## src/rtl/text_pkg.sv

```systemverilog
// Shared definitions for the text RAM boot loader: flash command, RAM address width,
// loader FSM encoding and the flash address byte selector.
package text_pkg;

    localparam logic [7:0] FLASH_CMD_READ = 8'h03;
    localparam int         TEXT_AW        = 15;
    localparam logic [1:0] ADDR_LAST_IDX  = 2'd2;

    typedef enum logic [2:0] {
        ST_IDLE   = 3'd0,
        ST_SEL    = 3'd1,
        ST_CMD    = 3'd2,
        ST_ADDR   = 3'd3,
        ST_DATA   = 3'd4,
        ST_FINISH = 3'd5
    } ldr_state_e;

    // Byte to queue behind address byte idx: the top byte goes out with the command.
    function automatic logic [7:0] addr_byte(input logic [23:0] base, input logic [1:0] idx);
        logic [7:0] b;
        case (idx)
            2'd0:    b = base[15:8];
            2'd1:    b = base[7:0];
            default: b = 8'h00;
        endcase
        return b;
    endfunction

endpackage

```

## src/rtl/flash_spi_shifter.sv

```systemverilog
// SPI mode-0 bit engine: SCK half-period divider plus an 8-bit MSB-first transmit
// shifter and receive shifter. The owner supplies the next byte at each byte boundary.
module flash_spi_shifter #(
    parameter int SCK_DIV = 4
) (
    input  logic       clk,
    input  logic       rst,
    input  logic       run,
    input  logic       load,
    input  logic [7:0] tx_byte,
    output logic [7:0] rx_byte,
    output logic       byte_done,
    output logic       byte_end,
    output logic       sck,
    output logic       mosi,
    input  logic       miso
);

    localparam int               DIV_W    = (SCK_DIV > 1) ? $clog2(SCK_DIV) : 1;
    localparam logic [DIV_W-1:0] DIV_LAST = DIV_W'(SCK_DIV - 1);

    logic [DIV_W-1:0] div_r;
    logic             sck_r;
    logic [7:0]       tx_r;
    logic [6:0]       rx_r;
    logic [2:0]       bit_cnt_r;
    logic [7:0]       rx_byte_r;
    logic             byte_done_r;
    logic             tick_s;
    logic             rise_s;
    logic             fall_s;

    assign tick_s    = run & (div_r == DIV_LAST);
    assign rise_s    = tick_s & ~sck_r;
    assign fall_s    = tick_s & sck_r;
    // bit_cnt wraps to 0 after the 8th rise, so this falling edge closes a byte
    assign byte_end  = fall_s & (bit_cnt_r == 3'd0);
    assign sck       = sck_r;
    assign mosi      = tx_r[7];
    assign rx_byte   = rx_byte_r;
    assign byte_done = byte_done_r;

    // divider, clock phase and both shift registers
    always_ff @(posedge clk) begin
        if (rst) begin
            div_r       <= {DIV_W{1'b0}};
            sck_r       <= 1'b0;
            tx_r        <= 8'h00;
            rx_r        <= 7'h00;
            bit_cnt_r   <= 3'd0;
            rx_byte_r   <= 8'h00;
            byte_done_r <= 1'b0;
        end else if (load) begin
            div_r       <= {DIV_W{1'b0}};
            sck_r       <= 1'b0;
            tx_r        <= tx_byte;
            rx_r        <= 7'h00;
            bit_cnt_r   <= 3'd0;
            byte_done_r <= 1'b0;
        end else if (!run) begin
            div_r       <= {DIV_W{1'b0}};
            sck_r       <= 1'b0;
            byte_done_r <= 1'b0;
        end else begin
            byte_done_r <= 1'b0;
            if (tick_s) begin
                div_r <= {DIV_W{1'b0}};
                sck_r <= ~sck_r;
            end else begin
                div_r <= div_r + DIV_W'(1);
            end
            if (rise_s) begin
                rx_r      <= {rx_r[5:0], miso};
                bit_cnt_r <= bit_cnt_r + 3'd1;
                if (bit_cnt_r == 3'd7) begin
                    rx_byte_r   <= {rx_r, miso};
                    byte_done_r <= 1'b1;
                end
            end
            if (fall_s) begin
                tx_r <= (bit_cnt_r == 3'd0) ? tx_byte : {tx_r[6:0], 1'b0};
            end
        end
    end

endmodule

```

## src/rtl/flash_text_loader.sv

```systemverilog
// Boot loader for the text RAM: streams LOAD_BYTES from SPI flash (read command) into
// RAM 0..N-1 and otherwise passes host writes straight through to the RAM write port.
module flash_text_loader
    import text_pkg::*;
#(
    parameter logic [23:0] FLASH_BASE = 24'h000000,
    parameter int          LOAD_BYTES = 32768,
    parameter int          SCK_DIV    = 4
) (
    input  logic               clk,
    input  logic               rst,
    input  logic               start,
    output logic               busy,
    output logic               done,
    output logic               host_drop,
    output logic               flash_sck,
    output logic               flash_mosi,
    output logic               flash_ssel,
    input  logic               flash_miso,
    input  logic               host_write,
    input  logic [TEXT_AW-1:0] host_addr,
    input  logic [7:0]         host_d,
    output logic               ram_write,
    output logic [TEXT_AW-1:0] ram_addr,
    output logic [7:0]         ram_d
);

    localparam int               DIV_W    = (SCK_DIV > 1) ? $clog2(SCK_DIV) : 1;
    localparam logic [DIV_W-1:0] DIV_LAST = DIV_W'(SCK_DIV - 1);
    localparam logic [15:0]      LOAD_CNT = 16'(LOAD_BYTES);

    ldr_state_e       state_r, state_nx;
    logic [DIV_W-1:0] wait_r, wait_nx;
    logic [1:0]       idx_r, idx_nx;
    logic [15:0]      byte_count_r, byte_count_nx;
    logic             busy_r, busy_nx;
    logic             done_r, done_nx;
    logic             ssel_r, ssel_nx;
    logic             sh_run_s;
    logic             sh_load_s;
    logic [7:0]       tx_byte_s;
    logic [7:0]       rx_byte_s;
    logic             byte_done_s;
    logic             byte_end_s;
    logic             ld_write_s;

    flash_spi_shifter #(.SCK_DIV(SCK_DIV)) u_shifter (
        .clk       (clk),
        .rst       (rst),
        .run       (sh_run_s),
        .load      (sh_load_s),
        .tx_byte   (tx_byte_s),
        .rx_byte   (rx_byte_s),
        .byte_done (byte_done_s),
        .byte_end  (byte_end_s),
        .sck       (flash_sck),
        .mosi      (flash_mosi),
        .miso      (flash_miso)
    );

    // loader state and control registers
    always_ff @(posedge clk) begin
        if (rst) begin
            state_r      <= ST_IDLE;
            wait_r       <= {DIV_W{1'b0}};
            idx_r        <= 2'd0;
            byte_count_r <= 16'd0;
            busy_r       <= 1'b0;
            done_r       <= 1'b0;
            ssel_r       <= 1'b1;
        end else begin
            state_r      <= state_nx;
            wait_r       <= wait_nx;
            idx_r        <= idx_nx;
            byte_count_r <= byte_count_nx;
            busy_r       <= busy_nx;
            done_r       <= done_nx;
            ssel_r       <= ssel_nx;
        end
    end

    // next-state logic and shifter sequencing
    always_comb begin
        state_nx      = state_r;
        wait_nx       = wait_r;
        idx_nx        = idx_r;
        byte_count_nx = byte_count_r;
        busy_nx       = busy_r;
        done_nx       = done_r;
        ssel_nx       = ssel_r;
        sh_run_s      = 1'b0;
        sh_load_s     = 1'b0;
        tx_byte_s     = 8'h00;
        ld_write_s    = 1'b0;
        case (state_r)
            ST_IDLE: begin
                tx_byte_s = FLASH_CMD_READ;
                if (start) begin
                    state_nx      = ST_SEL;
                    sh_load_s     = 1'b1;
                    busy_nx       = 1'b1;
                    done_nx       = 1'b0;
                    ssel_nx       = 1'b0;
                    wait_nx       = {DIV_W{1'b0}};
                    idx_nx        = 2'd0;
                    byte_count_nx = 16'd0;
                end else begin
                    state_nx = ST_IDLE;
                end
            end
            ST_SEL: begin
                if (wait_r == DIV_LAST) begin
                    state_nx = ST_CMD;
                    wait_nx  = {DIV_W{1'b0}};
                end else begin
                    wait_nx = wait_r + DIV_W'(1);
                end
            end
            ST_CMD: begin
                sh_run_s  = 1'b1;
                tx_byte_s = FLASH_BASE[23:16];
                if (byte_end_s) begin
                    state_nx = ST_ADDR;
                end else begin
                    state_nx = ST_CMD;
                end
            end
            ST_ADDR: begin
                sh_run_s  = 1'b1;
                tx_byte_s = addr_byte(FLASH_BASE, idx_r);
                if (byte_end_s && (idx_r == ADDR_LAST_IDX)) begin
                    state_nx = ST_DATA;
                    idx_nx   = 2'd0;
                end else if (byte_end_s) begin
                    idx_nx = idx_r + 2'd1;
                end else begin
                    idx_nx = idx_r;
                end
            end
            ST_DATA: begin
                sh_run_s   = 1'b1;
                ld_write_s = byte_done_s;
                if (byte_done_s) begin
                    byte_count_nx = byte_count_r + 16'd1;
                end else begin
                    byte_count_nx = byte_count_r;
                end
                // with SCK_DIV=1 the last byte's write and its closing fall share a cycle
                if (byte_end_s && ((byte_count_r + {15'd0, byte_done_s}) == LOAD_CNT)) begin
                    state_nx = ST_FINISH;
                    wait_nx  = {DIV_W{1'b0}};
                end else begin
                    state_nx = ST_DATA;
                end
            end
            ST_FINISH: begin
                if (wait_r == DIV_LAST) begin
                    state_nx = ST_IDLE;
                    wait_nx  = {DIV_W{1'b0}};
                    ssel_nx  = 1'b1;
                    busy_nx  = 1'b0;
                    done_nx  = 1'b1;
                end else begin
                    wait_nx = wait_r + DIV_W'(1);
                end
            end
            default: begin
                state_nx = ST_IDLE;
                busy_nx  = 1'b0;
                ssel_nx  = 1'b1;
            end
        endcase
    end

    // write-port arbitration: host owns the port whenever no load is running
    always_comb begin
        if (busy_r) begin
            ram_write = ld_write_s;
            ram_addr  = byte_count_r[TEXT_AW-1:0];
            ram_d     = rx_byte_s;
        end else begin
            ram_write = host_write;
            ram_addr  = host_addr;
            ram_d     = host_d;
        end
    end

    assign host_drop  = busy_r & host_write;
    assign busy       = busy_r;
    assign done       = done_r;
    assign flash_ssel = ssel_r;

endmodule

```

## config.mk

```make
export PLATFORM = asap7
export DESIGN_NAME = flash_text_loader
export DESIGN_NICKNAME = d
export VERILOG_FILES = /design/src/rtl/text_pkg.sv /design/src/rtl/flash_spi_shifter.sv /design/src/rtl/flash_text_loader.sv
export SDC_FILE = /design/constraint.sdc
export NUM_CORES = 1
export LEC_CHECK = 0
export BUFFER_PORTS_ARGS = -buffer_cell BUFx2_ASAP7_75t_R
export CAP_MARGIN = 20
export CORE_UTILIZATION = 35
export CORNER = WC
export CTS_BUF_LIST = BUFx16f_ASAP7_75t_R
export CTS_CLUSTER_DIAMETER = 30
export DETAILED_ROUTE_END_ITERATION = 10
export RECOVER_POWER = 50
export SLEW_MARGIN = 25
export SYNTH_ARGS = -nofsm -noshare
export SYNTH_HDL_FRONTEND = slang
export SYNTH_SLANG_ARGS = --single-unit
```

## constraint.sdc

```tcl
# times in ps, capacitances in fF
create_clock -name clk -period 695 [get_ports clk]
set_clock_uncertainty 15 [all_clocks]
set_input_delay 208.5 -clock clk [delete_from_list [all_inputs] [get_ports clk]]
set_output_delay 208.5 -clock clk [all_outputs]
set_load 5 [all_outputs]
```

# After elaboration in Yosys (flattened, before gate mapping)
# Index checks and enable logic that the tools add are counted.
# word_totals
word_cells	110
n_memories	0
ram_bits	0
regBits	56
romBits	0
latchBits	0
# classes
reduce_logical	26
order_cmp	0
div_mod_pow	0
bitwise_logic	10
shifts	0
n_eq_ne	17
addsub	6
mul	0
mux	37
# ops
cell	n
two-way mux 8 bit	5
two-way mux 16 bit	2
case mux 16 bit (2 select lines)	1
case mux 3 bit (6 select lines)	1
AND reduction 3 bit	6
adder 16 x 1 -> 16 bit	1
adder 16 x 1 -> 16 bit, second input constant	1
equality test 16 bit, second input constant	1
two-way mux 15 bit	1
two-way mux 1 bit	13
two-way mux 2 bit	6
OR reduction 4 bit	3
inequality test 2 bit, second input constant	5
nonzero test 2 bit	5
equality test 3 bit, second input constant	3
two-way mux 3 bit	3
adder 2 x 1 -> 2 bit, second input constant	3
equality test 2 bit, second input constant	3
equality test 3 x 2 -> 1 bit, second input constant	2
logical NOT 3 bit	2
case mux 1 bit (3 select lines)	2
case mux 2 bit (3 select lines)	1
OR reduction 3 bit	2
AND 1 bit	5
12 further kinds	19

# Logic depth before layout (Yosys ltp)
# Gate-level depths: netlist of the first run.
# logic_depth
word_depth	9
depth_mapped	9

# By module
# A second synthesis of the first run with hierarchy kept.
# hier_totals
cells_unflattened	410
area_unflattened_um2	48.960
# by_module_without_submodules
module	cells_each	area_per_inst_um2	instances
flash_text_loader	238	27.352	1
flash_spi_shifter	172	21.608	1

# Least setup slack after synthesis of the first run
# No wires, ideal clock.
# synth_path
kind	input-to-reg
startpoint	input port start
endpoint	register byte_count_r[14]
path_stages	7
arrival_time_ps	581.7
setup_slack_ps	70.2
t_required_ps	651.9
n_path_buf	0
cell_sequence	NAND2x1 > AO211x2 > OR5x1 > OR3x1 > OR3x1 > XOR2x2 > AND2x2
# synth_between
elab_chain_cells	2
# synth_lines
item	line	text
start: declaration	flash_text_loader.sv:12	input logic start,
inequality test 2 bit (no line)	n/a	
AND reduction 3 bit (no line)	n/a	
end signal: assignment	flash_text_loader.sv:75	byte_count_r <= byte_count_nx;
end: declaration	flash_text_loader.sv:35	logic [15:0] byte_count_r, byte_count_nx;
# No other way between the ends.
# A chain may end at the register's enable or synchronous reset.

# Worst setup path in the final report of the first run
# layout_path
startpoint	register state_r[0]
endpoint	output port ram_write
# layout_between
elab_chain_cells	3
# layout_lines
item	line	text
start: declaration	flash_text_loader.sv:32	ldr_state_e state_r, state_nx;
start signal: assignment	flash_text_loader.sv:72	state_r <= state_nx;
equality test 3 bit	flash_text_loader.sv:95	case (state_r)
two-way mux 1 bit	flash_text_loader.sv:95	
two-way mux 1 bit	flash_text_loader.sv:177	if (busy_r) begin
end: declaration	flash_text_loader.sv:23	output logic ram_write,
# No other way between the ends.

==> impl_metrics.env, run 1 <==
export IMPL_status="complete, no violations"
export IMPL_critPathKind="reg -> out"
export IMPL_hold_path_class="reg -> reg"
export IMPL_r2r_worst_path_cells=7
export IMPL_rr_endpoint="wait_r[0]$_SDFFE_PP0P_"
export IMPL_core_area_sq_um=126
export IMPL_htreeDepth=2
export IMPL_p_leak_nw=684
export IMPL_finalSetupViolCount=0
export IMPL_fin_crit_ps=629
export IMPL_crit_path_end_kind="output pin"
export IMPL_cts_resized=0
export IMPL_grt_max_degree=33
export IMPL_wire_per_inst_um=1.66
export IMPL_finalNonFillerCells=492
export IMPL_hpwl_um=607
export IMPL_place_ws_ps=39.5
export IMPL_via_per_inst=6.33
export IMPL_ys_seq_elements=56
export IMPL_drv_cap=0
export IMPL_rsz0062_at_grt="no"
export IMPL_dr_first_iter_drc_count=87
export IMPL_critical_path_required_ps=472
export IMPL_num_antenna_cells=0
export IMPL_cts_tree="built"
export IMPL_grt_pass1_vias=3026
export IMPL_cts_hold_buffers=0
export IMPL_yosysSeqAreaShare_pct=35.8
export IMPL_synth_area_sq_um=45.6
export IMPL_dpl_cell_count=482
export IMPL_p_int_uw=140
export IMPL_cts_buffers_inserted=5
export IMPL_cts_sinks=56
export IMPL_wirelength_um=815
export IMPL_worst_slack_ps=65.6
export IMPL_cts_root_buf="BUFx16f"
export IMPL_die_x_um=13.4
export IMPL_dieHeight_um=13.4
export IMPL_max_stage_delay_ps=106
export IMPL_initial_core_util_pct=36.3
export IMPL_switching_share_pct=30.2
export IMPL_clk_pin_slew_ps=19
export IMPL_vdd_ir_drop_worst_uv=1190
export IMPL_area_delta_synth_final_pct=13.8
export IMPL_track_usage_pct=5.61
export IMPL_numPortBuffers=57
export IMPL_min_to="done$_SDFFE_PP0P_"
export IMPL_cts_max_path_buffers=2
export IMPL_pwr_share_clk_pct=34.6
export IMPL_drive_gt1_share_pct=39.3
export IMPL_setup_tns_ps=0
export IMPL_globalplace_congestion=0.538
export IMPL_async_flop_share_pct=0
export IMPL_regToRegSetupSlack_ps=101
export IMPL_nets=437
export IMPL_insertion_delay_ps=58
export IMPL_cp_arrival_ps=406
export IMPL_hold_depth=1
export IMPL_first_pass_iters=4
export IMPL_p_seq_share_pct=41.1
export IMPL_postCtsSetupRepairBufs=0
export IMPL_worstSetupStartpoint="state_r[0]$_SDFFE_PP0P_"
export IMPL_reg2reg_from="byte_count_r[4]$_SDFFE_PP0P_"
export IMPL_io_pins=58
export IMPL_synth_warnings=1
export IMPL_final_max_slew_viol_count=0
export IMPL_crit_chain="AND2x2, NAND2x1, OR3x1, INVx1, AO21x1, BUFx2"
export IMPL_synthCells=375
export IMPL_num_vias=3114
export IMPL_hold_slack_ps=64.4
export IMPL_hold_violations=0
export IMPL_synth_nets=403
export IMPL_remaining_drc_errors=0
export IMPL_antenna_left=0
export IMPL_overflow=0
export IMPL_rows=41
export IMPL_dieArea_sq_um=180
export IMPL_combPwrFrac_pct=24.3
export IMPL_slowest_stage="DFFHQNx1"
export IMPL_slew_limit_headroom_pct=59.7
export IMPL_cp_start_kind="flop"
export IMPL_max_slew_worst_pin_slew_ps=129
export IMPL_syn_avg_cell_area_sq_um=0.122
export IMPL_yosysUniqueCellTypes=31
export IMPL_switching_power_uw=61.1
export IMPL_worstHoldStart="done$_SDFFE_PP0P_"
export IMPL_fmax_mhz=1590
export IMPL_power_density_nw_per_um2=3890
export IMPL_cp_max_fo=7
export IMPL_grt_first_pass_wirelength_um=1350
export IMPL_fin_util_pct=41.4
export IMPL_synth_flop_cell="DFFHQNx1"
export IMPL_finalCritPeriodShare_pct=90.6
-- critical path: cells and delay by family (launching register included) --
family | cells | cell delay (ps)
buf+inv | 2 | 55
flops | 1 | 106
simple gates | 3 | 154
compound gates | 1 | 32
-- stage by stage --
step                instance area, sq um  power, mW
global placement                    49.8      0.135
global route                        51.9      0.208
floorplan                           45.6      0.125
detailed placement                  49.8      0.135
finish                              51.9      0.202
CTS                                 51.7      0.204
-- cell families after synthesis --
kind of cell	Yosys count	synth area share, %
and+or+nand+nor	148	29.4
AOI/OAI and AO/OA	93	22.4
buffers and inverters	69	9.30
DFF	56	35.8
xor gates and xnor gates	9	3.16
-- state kept, by name (all words and copies together) (netlist names), 2 cells and up --
name                 count
byte_count_r            16
state_r                  3
u_shifter.rx_byte        8
u_shifter.rx_r           7
u_shifter.bit_cnt_r      3
wait_r                   2
idx_r                    2
u_shifter.tx_r           8
u_shifter.div_r          2
-- cell usage in the layout (no fill, tap or decap), drive strengths merged, types with 2 or more instances in the layout --
cell type,n
OAI22,6
XOR2,7
NOR2,33
INV,34
OR5,4
OAI21,14
DFFHQN,56
NAND2,18
BUF,70
AO21,34
AOI21,3
AO22,3
AND3,21
AND2,28
AND4,4
OR2,17
OA21,7
OR3,14
OA211,22
OR4,8
XNOR2,2
-- power by group through the flow --
stage | Clock (mW) | Combinational, mW | Sequential [mW]
detailed placement | 0 | 0.0493 | 0.0853
CTS | 0.0714 | 0.0495 | 0.0830
finish | 0.0698 | 0.0491 | 0.0830
global placement | 0 | 0.0492 | 0.0853
floorplan | 0 | 0.0409 | 0.0836
global route | 0.0735 | 0.0513 | 0.0831
-- how the worst max path moves through the flow --
stage	endpoint	depth (start not counted)
after floorplan	byte_count_r[14]$_SDFFE_PP0P_	7
after global placement	byte_count_r[14]$_SDFFE_PP0P_	8
after detailed placement	byte_count_r[14]$_SDFFE_PP0P_	8
after CTS	ram_write	6
after global routing	ram_write	6
final	ram_write	6
-- final cells by class --
cell class,instances,area (sq um)
multi-input combinational,250,25.0
fill,647,73.6
sequential,56,16.3
clock inverter,3,0.277
inverter,31,1.36
tap,82,2.39
clock buffer,5,1.60
timing repair buffer,65,4.90
-- metal layers --
| metal | track usage, % | vias up | wire [um] |
|---|---|---|---|
| M1 | - | 1324 | - |
| M2 | 12.7 | 1646 | 346 |
| M3 | 11.1 | 113 | 386 |
| M4 | 1.82 | 31 | 53 |
| M5 | 1.83 | 0 | 29 |
| M6 | 0 | 0 | 0 |
| M7 | 0 | - | 0 |
-- cells in the mapped netlist (14+ instances only) --
library cell,instances,area share (%)
DFFHQNx1,56,36
BUFx2,36,5.8
AO21x1,34,6.5
NOR2x1,33,6.3
INVx1,31,3.0
AND2x2,28,5.4
OA211x2,22,5.6
AND3x1,21,4.0
NAND2x1,18,3.5
OR2x2,15,2.9
OAI21x1,14,3.6
OR3x1,14,2.7
Power figures use the tool's default switching activity.
==> run 2, diff against run 1 <==
- ABC_AREA: unset -> 1
- clock period: 695 -> 504 ps (I/O delays scaled with it)
==> run 2 against run 1 <==
  * Core utilization rose by 1.8 points
  * Cell count rose by 29%
  * Largest cell class unchanged
  * Critical path depth fell by 2
  * Worst setup slack got worse by 57 ps
  * Clock-buffer cell count did not move
  * Power rose by 72%
  * Register-to-register slack got worse by 82 ps
  * Synthesized cell count rose by 24%
  * Sequential power rose by 46%
  * Die area rose by 11%
  * First-iteration DRC count rose by 29%
==> impl_metrics.env, run 2 <==
export IMPL_die_x_um=14.2
export IMPL_hold_path_class="reg -> reg"
export IMPL_hold_slack_ps=67.6
export IMPL_nets=573
export IMPL_fin_crit_ps=495
export IMPL_layout_common_cells="92 x BUFx2, 74 x INVx1, 69 x NOR2x1"
export IMPL_num_antenna_cells=0
export IMPL_yosysTopAreaCell="DFFHQNx1"
export IMPL_clk_pin_slew_ps=19
export IMPL_switching_share_pct=35.9
export IMPL_wire_per_inst_um=1.59
export IMPL_cts_tree="built"
export IMPL_drive_gt1_share_pct=31.7
export IMPL_numPortBuffers=57
export IMPL_n_fill_cell=747
export IMPL_max_stage_delay_ps=86
export IMPL_p_int_uw=222
export IMPL_yosysUniqueCellTypes=27
export IMPL_synth_area_top_cells="DFFHQNx1 32%, NOR2x1 12%, NAND2x1 8.3%"
export IMPL_pwr_share_clk_pct=27.4
export IMPL_final_common_cell="BUFx2"
export IMPL_first_pass_iters=3
export IMPL_synth_most_common_cell="INVx1"
export IMPL_cts_max_path_buffers=2
export IMPL_dieArea_sq_um=200
export IMPL_max_slew_worst_pin_slew_ps=110
export IMPL_htreeDepth=2
export IMPL_insertion_delay_ps=59
export IMPL_crit_chain="BUFx10, NOR2x1, AO21x1, BUFx2"
export IMPL_rsz0062_at_grt="yes"
export IMPL_num_vias=3867
export IMPL_p_leak_nw=798
export IMPL_grt_first_pass_wirelength_um=1640
export IMPL_yosysSeqAreaShare_pct=31.6
export IMPL_synth_common_cells="74 x INVx1, 70 x NOR2x1, 56 x DFFHQNx1"
export IMPL_globalplace_congestion=0.523
export IMPL_async_flop_share_pct=0
export IMPL_track_usage_pct=6.49
export IMPL_vdd_ir_drop_worst_uv=2100
export IMPL_cp_arrival_ps=329
export IMPL_critPathKind="reg -> out"
export IMPL_power_density_nw_per_um2=5610
export IMPL_regMostFlops="byte_count_r"
export IMPL_combPwrFrac_pct=37.7
export IMPL_finalSetupViolCount=0
export IMPL_synth_warnings=1
export IMPL_crit_path_end_kind="output pin"
export IMPL_dpl_cell_count=610
export IMPL_dr_first_iter_drc_count=112
export IMPL_remaining_drc_errors=0
export IMPL_cts_hold_buffers=0
export IMPL_p_seq_share_pct=34.9
export IMPL_overflow=0
export IMPL_largest_register_ffs=16
export IMPL_finalCritPeriodShare_pct=98.2
export IMPL_fmax_mhz=2020
export IMPL_grt_max_degree=41
export IMPL_critical_path_required_ps=338
export IMPL_dieHeight_um=14.2
export IMPL_cp_start_kind="flop"
export IMPL_cts_buffers_inserted=5
export IMPL_synthCells=464
export IMPL_io_pins=58
export IMPL_rows=44
export IMPL_hold_violations=0
export IMPL_grt_pass1_vias=3604
export IMPL_ys_seq_elements=56
export IMPL_slowest_stage="DFFHQNx2"
export IMPL_hpwl_um=794
export IMPL_synth_nets=492
export IMPL_wirelength_um=1010
export IMPL_cts_root_buf="BUFx16f"
export IMPL_area_delta_synth_final_pct=20.1
export IMPL_yosysTopAreaCellShare_pct=31.6
export IMPL_switching_power_uw=125
export IMPL_synth_area_sq_um=51.7
export IMPL_synth_flop_cell="DFFHQNx1"
export IMPL_syn_avg_cell_area_sq_um=0.111
export IMPL_core_area_sq_um=144
export IMPL_final_max_slew_viol_count=0
export IMPL_drv_cap=0
export IMPL_via_per_inst=6.10
export IMPL_cts_sinks=56
export IMPL_initial_core_util_pct=36.0
export IMPL_cp_max_fo=40
export IMPL_finalNonFillerCells=634
export IMPL_antenna_left=0
export IMPL_status="complete, no violations"
export IMPL_slew_limit_headroom_pct=65.7
-- run 2: changes by cell type after synthesis, sizes merged, moves of 12 or more --
cell and change:
AO21 +13, AOI21 +21, BUF -12, INV +45
NAND2 +33, NOR2 +39, OR2 -17
-- run 2: repair_timing --
action                     CTS  global route
setup endpoints to repair    1            28
setup buffers                4            12
hold endpoints to repair     0             0
pin swaps                    4             7
gates resized for setup      4             4
gates cloned                 0             0
-- run 2: final cells by class --
type                       count  area (sq um)  share of cell area, %
sequential                    56          16.3                   26.3
clock buffer                   5          1.60                   2.58
clock inverter                 3         0.423                  0.681
inverter                      76          3.44                   5.55
timing repair buffer         100          7.55                   12.2
multi-input combinational    306          30.1                   48.5
tap                           88          2.57                   4.14
-- run 2: power by group through the flow --
stage	Sequential [mW]	Clock, mW	Combinational, mW
finish	0.121	0.0953	0.131
global route	0.122	0.100	0.137
CTS	0.122	0.0967	0.131
detailed placement	0.125	0	0.128
global placement	0.125	0	0.127
floorplan	0.124	0	0.100
-- run 2: worst max-delay path: cells and delay by family, from the launching register on --
kind                   cells  cell delay (ps)
buffers and inverters      2               91
flip-flops                 1               86
AO/OA/AOI/OAI              1               37
AND/OR/NAND/NOR            1               34
-- run 2: final timing paths --
| kind | from | end | slack [ps] | cells after the start |
|---|---|---|---|---|
| max reg2reg | state_r[1]$_SDFFE_PP0P_ | wait_r[1]$_SDFFE_PP0P_ | 19 | 12 |
| max | busy$_SDFFE_PP0P_ | ram_addr[11] | 9 | 4 |
| min reg2reg | u_shifter.rx_byte[3]$_SDFFE_PP0P_ | u_shifter.rx_byte[3]$_SDFFE_PP0P_ | 68 | 1 |
| min | u_shifter.rx_byte[3]$_SDFFE_PP0P_ | u_shifter.rx_byte[3]$_SDFFE_PP0P_ | 68 | 1 |
-- run 2: through the flow --
step                utilization, %  power (mW)  setup TNS, ps  cell area [sq um]  worst slack [ps]
floorplan                        -       0.225          -24.8               51.7             -24.8
global placement              40.8       0.252              0               58.6              16.2
CTS                           42.4       0.350              0               61.0              1.07
finish                        43.2       0.348              0               62.1              8.88
detailed placement            40.8       0.252              0               58.6              12.9
global route                  43.2       0.359          -9.96               62.1             -4.20
-- run 2: metal layers --
| layer | wire [um] | share of wire [%] | vias up | track usage (%) |
|---|---|---|---|---|
| M1 | - | - | 1637 | - |
| M7 | 0 | 0 | - | 0 |
| M6 | 0 | 0 | 0 | 0 |
| M3 | 464 | 46 | 149 | 12.1 |
| M4 | 72 | 7.1 | 38 | 2.66 |
| M2 | 433 | 43 | 2043 | 14.9 |
| M5 | 39 | 3.9 | 0 | 2.10 |
-- run 2: cell families after synthesis --
group	count (synthesis)	share of synthesized area [%]
simple gates	191	34.3
flops	56	31.6
xor+xnor	5	1.55
compound gates	110	22.2
buf+inv	102	10.4
==> run 3, diff against run 2 <==
- SYNTH_HIERARCHICAL: unset -> 1
- SYNTH_MINIMUM_KEEP_SIZE: unset -> 0
- clock period: 504 -> 612 ps (I/O delays scaled with it)
==> run 3 against run 2 <==
  * Combinational power down 26%
  * Cell count grew 3.9%
  * First-iteration DRC count shrank 46%
  * Worst hold slack improved by 1.8 ps
  * Global-route usage decreased by 0.48 points
  * Non-clock buffer count down 35
  * Critical path depth is 2 higher
  * Register-to-register slack better by 20 ps
  * Sequential power fell by 16%
  * Critical endpoint is now ram_write
  * Largest cell class unchanged
  * Largest power group is now sequential cells
  * Highest routed layer unchanged
==> impl_metrics.env, run 3 <==
export IMPL_crit_chain="NAND2x2, NOR2x1, BUFx2, AND2x4, AO21x1, BUFx2"
export IMPL_synth_area_sq_um=60.5
export IMPL_p_leak_nw=765
export IMPL_antenna_left=0
export IMPL_largest_register_ffs=16
export IMPL_worstHoldStart="u_shifter/rx_r[4]$_SDFFE_PP0P_"
export IMPL_rsz0062_at_grt="no"
export IMPL_yosysSeqAreaShare_pct=27.0
export IMPL_finalCritPeriodShare_pct=96.6
export IMPL_fin_area_sq_um=67.4
export IMPL_critical_path_required_ps=413
export IMPL_wire_per_inst_um=1.63
export IMPL_overflow=0
export IMPL_via_per_inst=6.11
export IMPL_layout_common_cells="74 x INVx1, 65 x NOR2x1, 63 x BUFx2"
export IMPL_cts_root_buf="BUFx16f"
export IMPL_fin_crit_ps=591
export IMPL_syn_avg_cell_area_sq_um=0.119
export IMPL_postCtsSetupRepairBufs=0
export IMPL_cp_start_kind="flop"
export IMPL_slowest_stage="DFFHQNx1"
export IMPL_synth_xor_area_share_pct=1.88
export IMPL_routed_wl_m4_um=49
export IMPL_power_total_uw=283
export IMPL_fmax_mhz=1690
export IMPL_cp_max_fo=5
export IMPL_max_stage_delay_ps=106
export IMPL_yosysUniqueCellTypes=34
export IMPL_initial_core_util_pct=35.6
export IMPL_io_pins=58
export IMPL_synth_compound_gate_area_share_pct=21.6
export IMPL_dpl_cell_count=651
export IMPL_vdd_ir_drop_worst_uv=1500
export IMPL_cp_arrival_ps=392
export IMPL_synth_comb_area_leader="simple AND/OR/NAND/NOR gates"
export IMPL_dieArea_sq_um=230
export IMPL_grt_first_pass_wirelength_um=1820
export IMPL_n_fill_cell=839
export IMPL_num_antenna_cells=0
export IMPL_dpl_cell_area_sq_um=66.0
export IMPL_cts_resized=0
export IMPL_drive_gt1_share_pct=26.8
export IMPL_drv_cap=0
export IMPL_grt_pass1_vias=4011
export IMPL_synth_flop_cell="DFFHQNx1"
export IMPL_area_delta_synth_final_pct=11.4
export IMPL_synthCells=508
export IMPL_max_slew_worst_pin_slew_ps=189
export IMPL_path_buf_inv=2
export IMPL_finalSetupViolCount=0
export IMPL_critPathTopFamily="flip-flops"
export IMPL_cts_buffers_inserted=5
export IMPL_wl_m3_um=562
export IMPL_synth_common_cells="72 x INVx1, 60 x NOR2x1, 56 x DFFHQNx1"
export IMPL_nets=590
export IMPL_hold_path_class="reg -> reg"
export IMPL_async_flop_share_pct=0
export IMPL_critPathKind="reg -> out"
export IMPL_status="complete, no violations"
export IMPL_first_pass_iters=3
export IMPL_synth_warnings=33
export IMPL_multiInputGateArea_sq_um=37.5
export IMPL_core_area_sq_um=170
export IMPL_reg2reg_from="state_r[1]$_SDFFE_PP0P_"
export IMPL_track_usage_pct=6.02
export IMPL_synthSimpleGateAreaFrac_pct=39.6
export IMPL_seq_area_sq_um=16.3
export IMPL_crit_top_cell="BUFx2"
export IMPL_wirelength_um=1070
export IMPL_dr_first_iter_drc_count=60
export IMPL_setup_tns_ps=0
export IMPL_final_common_cell="INVx1"
export IMPL_regMostFlops="byte_count_r"
export IMPL_crit_path_end_kind="output pin"
export IMPL_htreeDepth=2
export IMPL_numPortBuffers=57
export IMPL_dieHeight_um=15.2
export IMPL_hold_violations=0
export IMPL_clk_pin_slew_ps=20
export IMPL_cts_max_path_buffers=2
export IMPL_remaining_drc_errors=0
export IMPL_synth_adder_area_share_pct=0
export IMPL_grt_max_degree=26
export IMPL_rows=48
export IMPL_insertion_delay_ps=60
export IMPL_ys_seq_elements=56
export IMPL_slew_limit_headroom_pct=40.9
export IMPL_finalNonFillerCells=659
export IMPL_wl_m2_um=415
export IMPL_synth_area_top_cells="DFFHQNx1 27%, NOR2x1 8.7%, NAND3x1 7.9%"
export IMPL_synth_most_common_cell="INVx1"
export IMPL_cts_sinks=56
export IMPL_hold_slack_ps=69.4
export IMPL_cts_tree="built"
export IMPL_worstSetupStartpoint="state_r[0]$_SDFFE_PP0P_"
export IMPL_globalplace_congestion=0.580
export IMPL_yosysTopAreaCellShare_pct=27.0
export IMPL_final_max_slew_viol_count=0
export IMPL_die_x_um=15.2
export IMPL_hpwl_um=861
export IMPL_num_vias=4024
export IMPL_power_density_nw_per_um2=4200
export IMPL_yosysTopAreaCell="DFFHQNx1"
export IMPL_cts_hold_buffers=0
-- run 3: changes by cell type in the layout (fill, tap and decap cells not counted), sizes merged, moves of 7 or more --
cell and change:
BUF -35, NAND3 +24, OAI21 +19, OA211 -12
NOR2 +10, AND3 +8, OA21 +7
-- run 3: kinds of logic after synthesis --
group / count (synthesis)
other cells: 1
buf+inv: 102
xor+xnor: 7
simple gates: 221
compound gates: 121
flops: 56
-- run 3: per-layer routing --
layer	vias to the layer above	track usage [%]	share of wire, %
M1	1718	-	-
M2	2129	12.5	39
M3	126	13.0	52
M4	51	1.45	4.6
M5	0	2.08	4.3
M6	0	0	0
M7	-	0	0
-- run 3: cell type report --
| type | count | area share [%] |
|---|---|---|
| tap | 96 | 4.15 |
| multi-input combinational | 349 | 55.6 |
| inverter | 79 | 5.25 |
| clock buffer | 5 | 2.38 |
| clock inverter | 3 | 0.821 |
| tie | 6 | 0.389 |
| timing repair buffer | 65 | 7.20 |
| sequential | 56 | 24.2 |
-- run 3: power breakdown --
| part | internal [mW] | total (mW) | switching, mW |
|---|---|---|---|
| registers | 0.0952 | 0.102 | 0.00633 |
| clock network | 0.0476 | 0.0848 | 0.0372 |
| logic | 0.0372 | 0.0969 | 0.0591 |
-- run 3: final timing paths --
check / endpoint / slack, ps / cells after the start
hold / removal: u_shifter/rx_r[5]$_SDFFE_PP0P_ / 69 / 1
setup / recovery: ram_write / 21 / 6
hold reg to reg: u_shifter/rx_r[5]$_SDFFE_PP0P_ / 69 / 1
setup reg to reg: wait_r[0]$_SDFFE_PP0P_ / 39 / 15
-- run 3: per-stage QoR --
step | setup WS (ps) | utilization, %
after floorplan | 36.1 | -
after CTS | 12.2 | 40.1
after global routing | 4.98 | 39.7
after detailed placement | 43.6 | 38.8
after global placement | 59.0 | 38.8
final | 20.9 | 39.7
-- run 3: worst register-to-register path, delay by kind of cell (launching register included) --
| family | cells | stage delay [ps] |
|---|---|---|
| AO/OA/AOI/OAI | 5 | 140 |
| buffers and inverters | 2 | 49 |
| flip-flops | 1 | 102 |
| AND/OR/NAND/NOR | 8 | 240 |
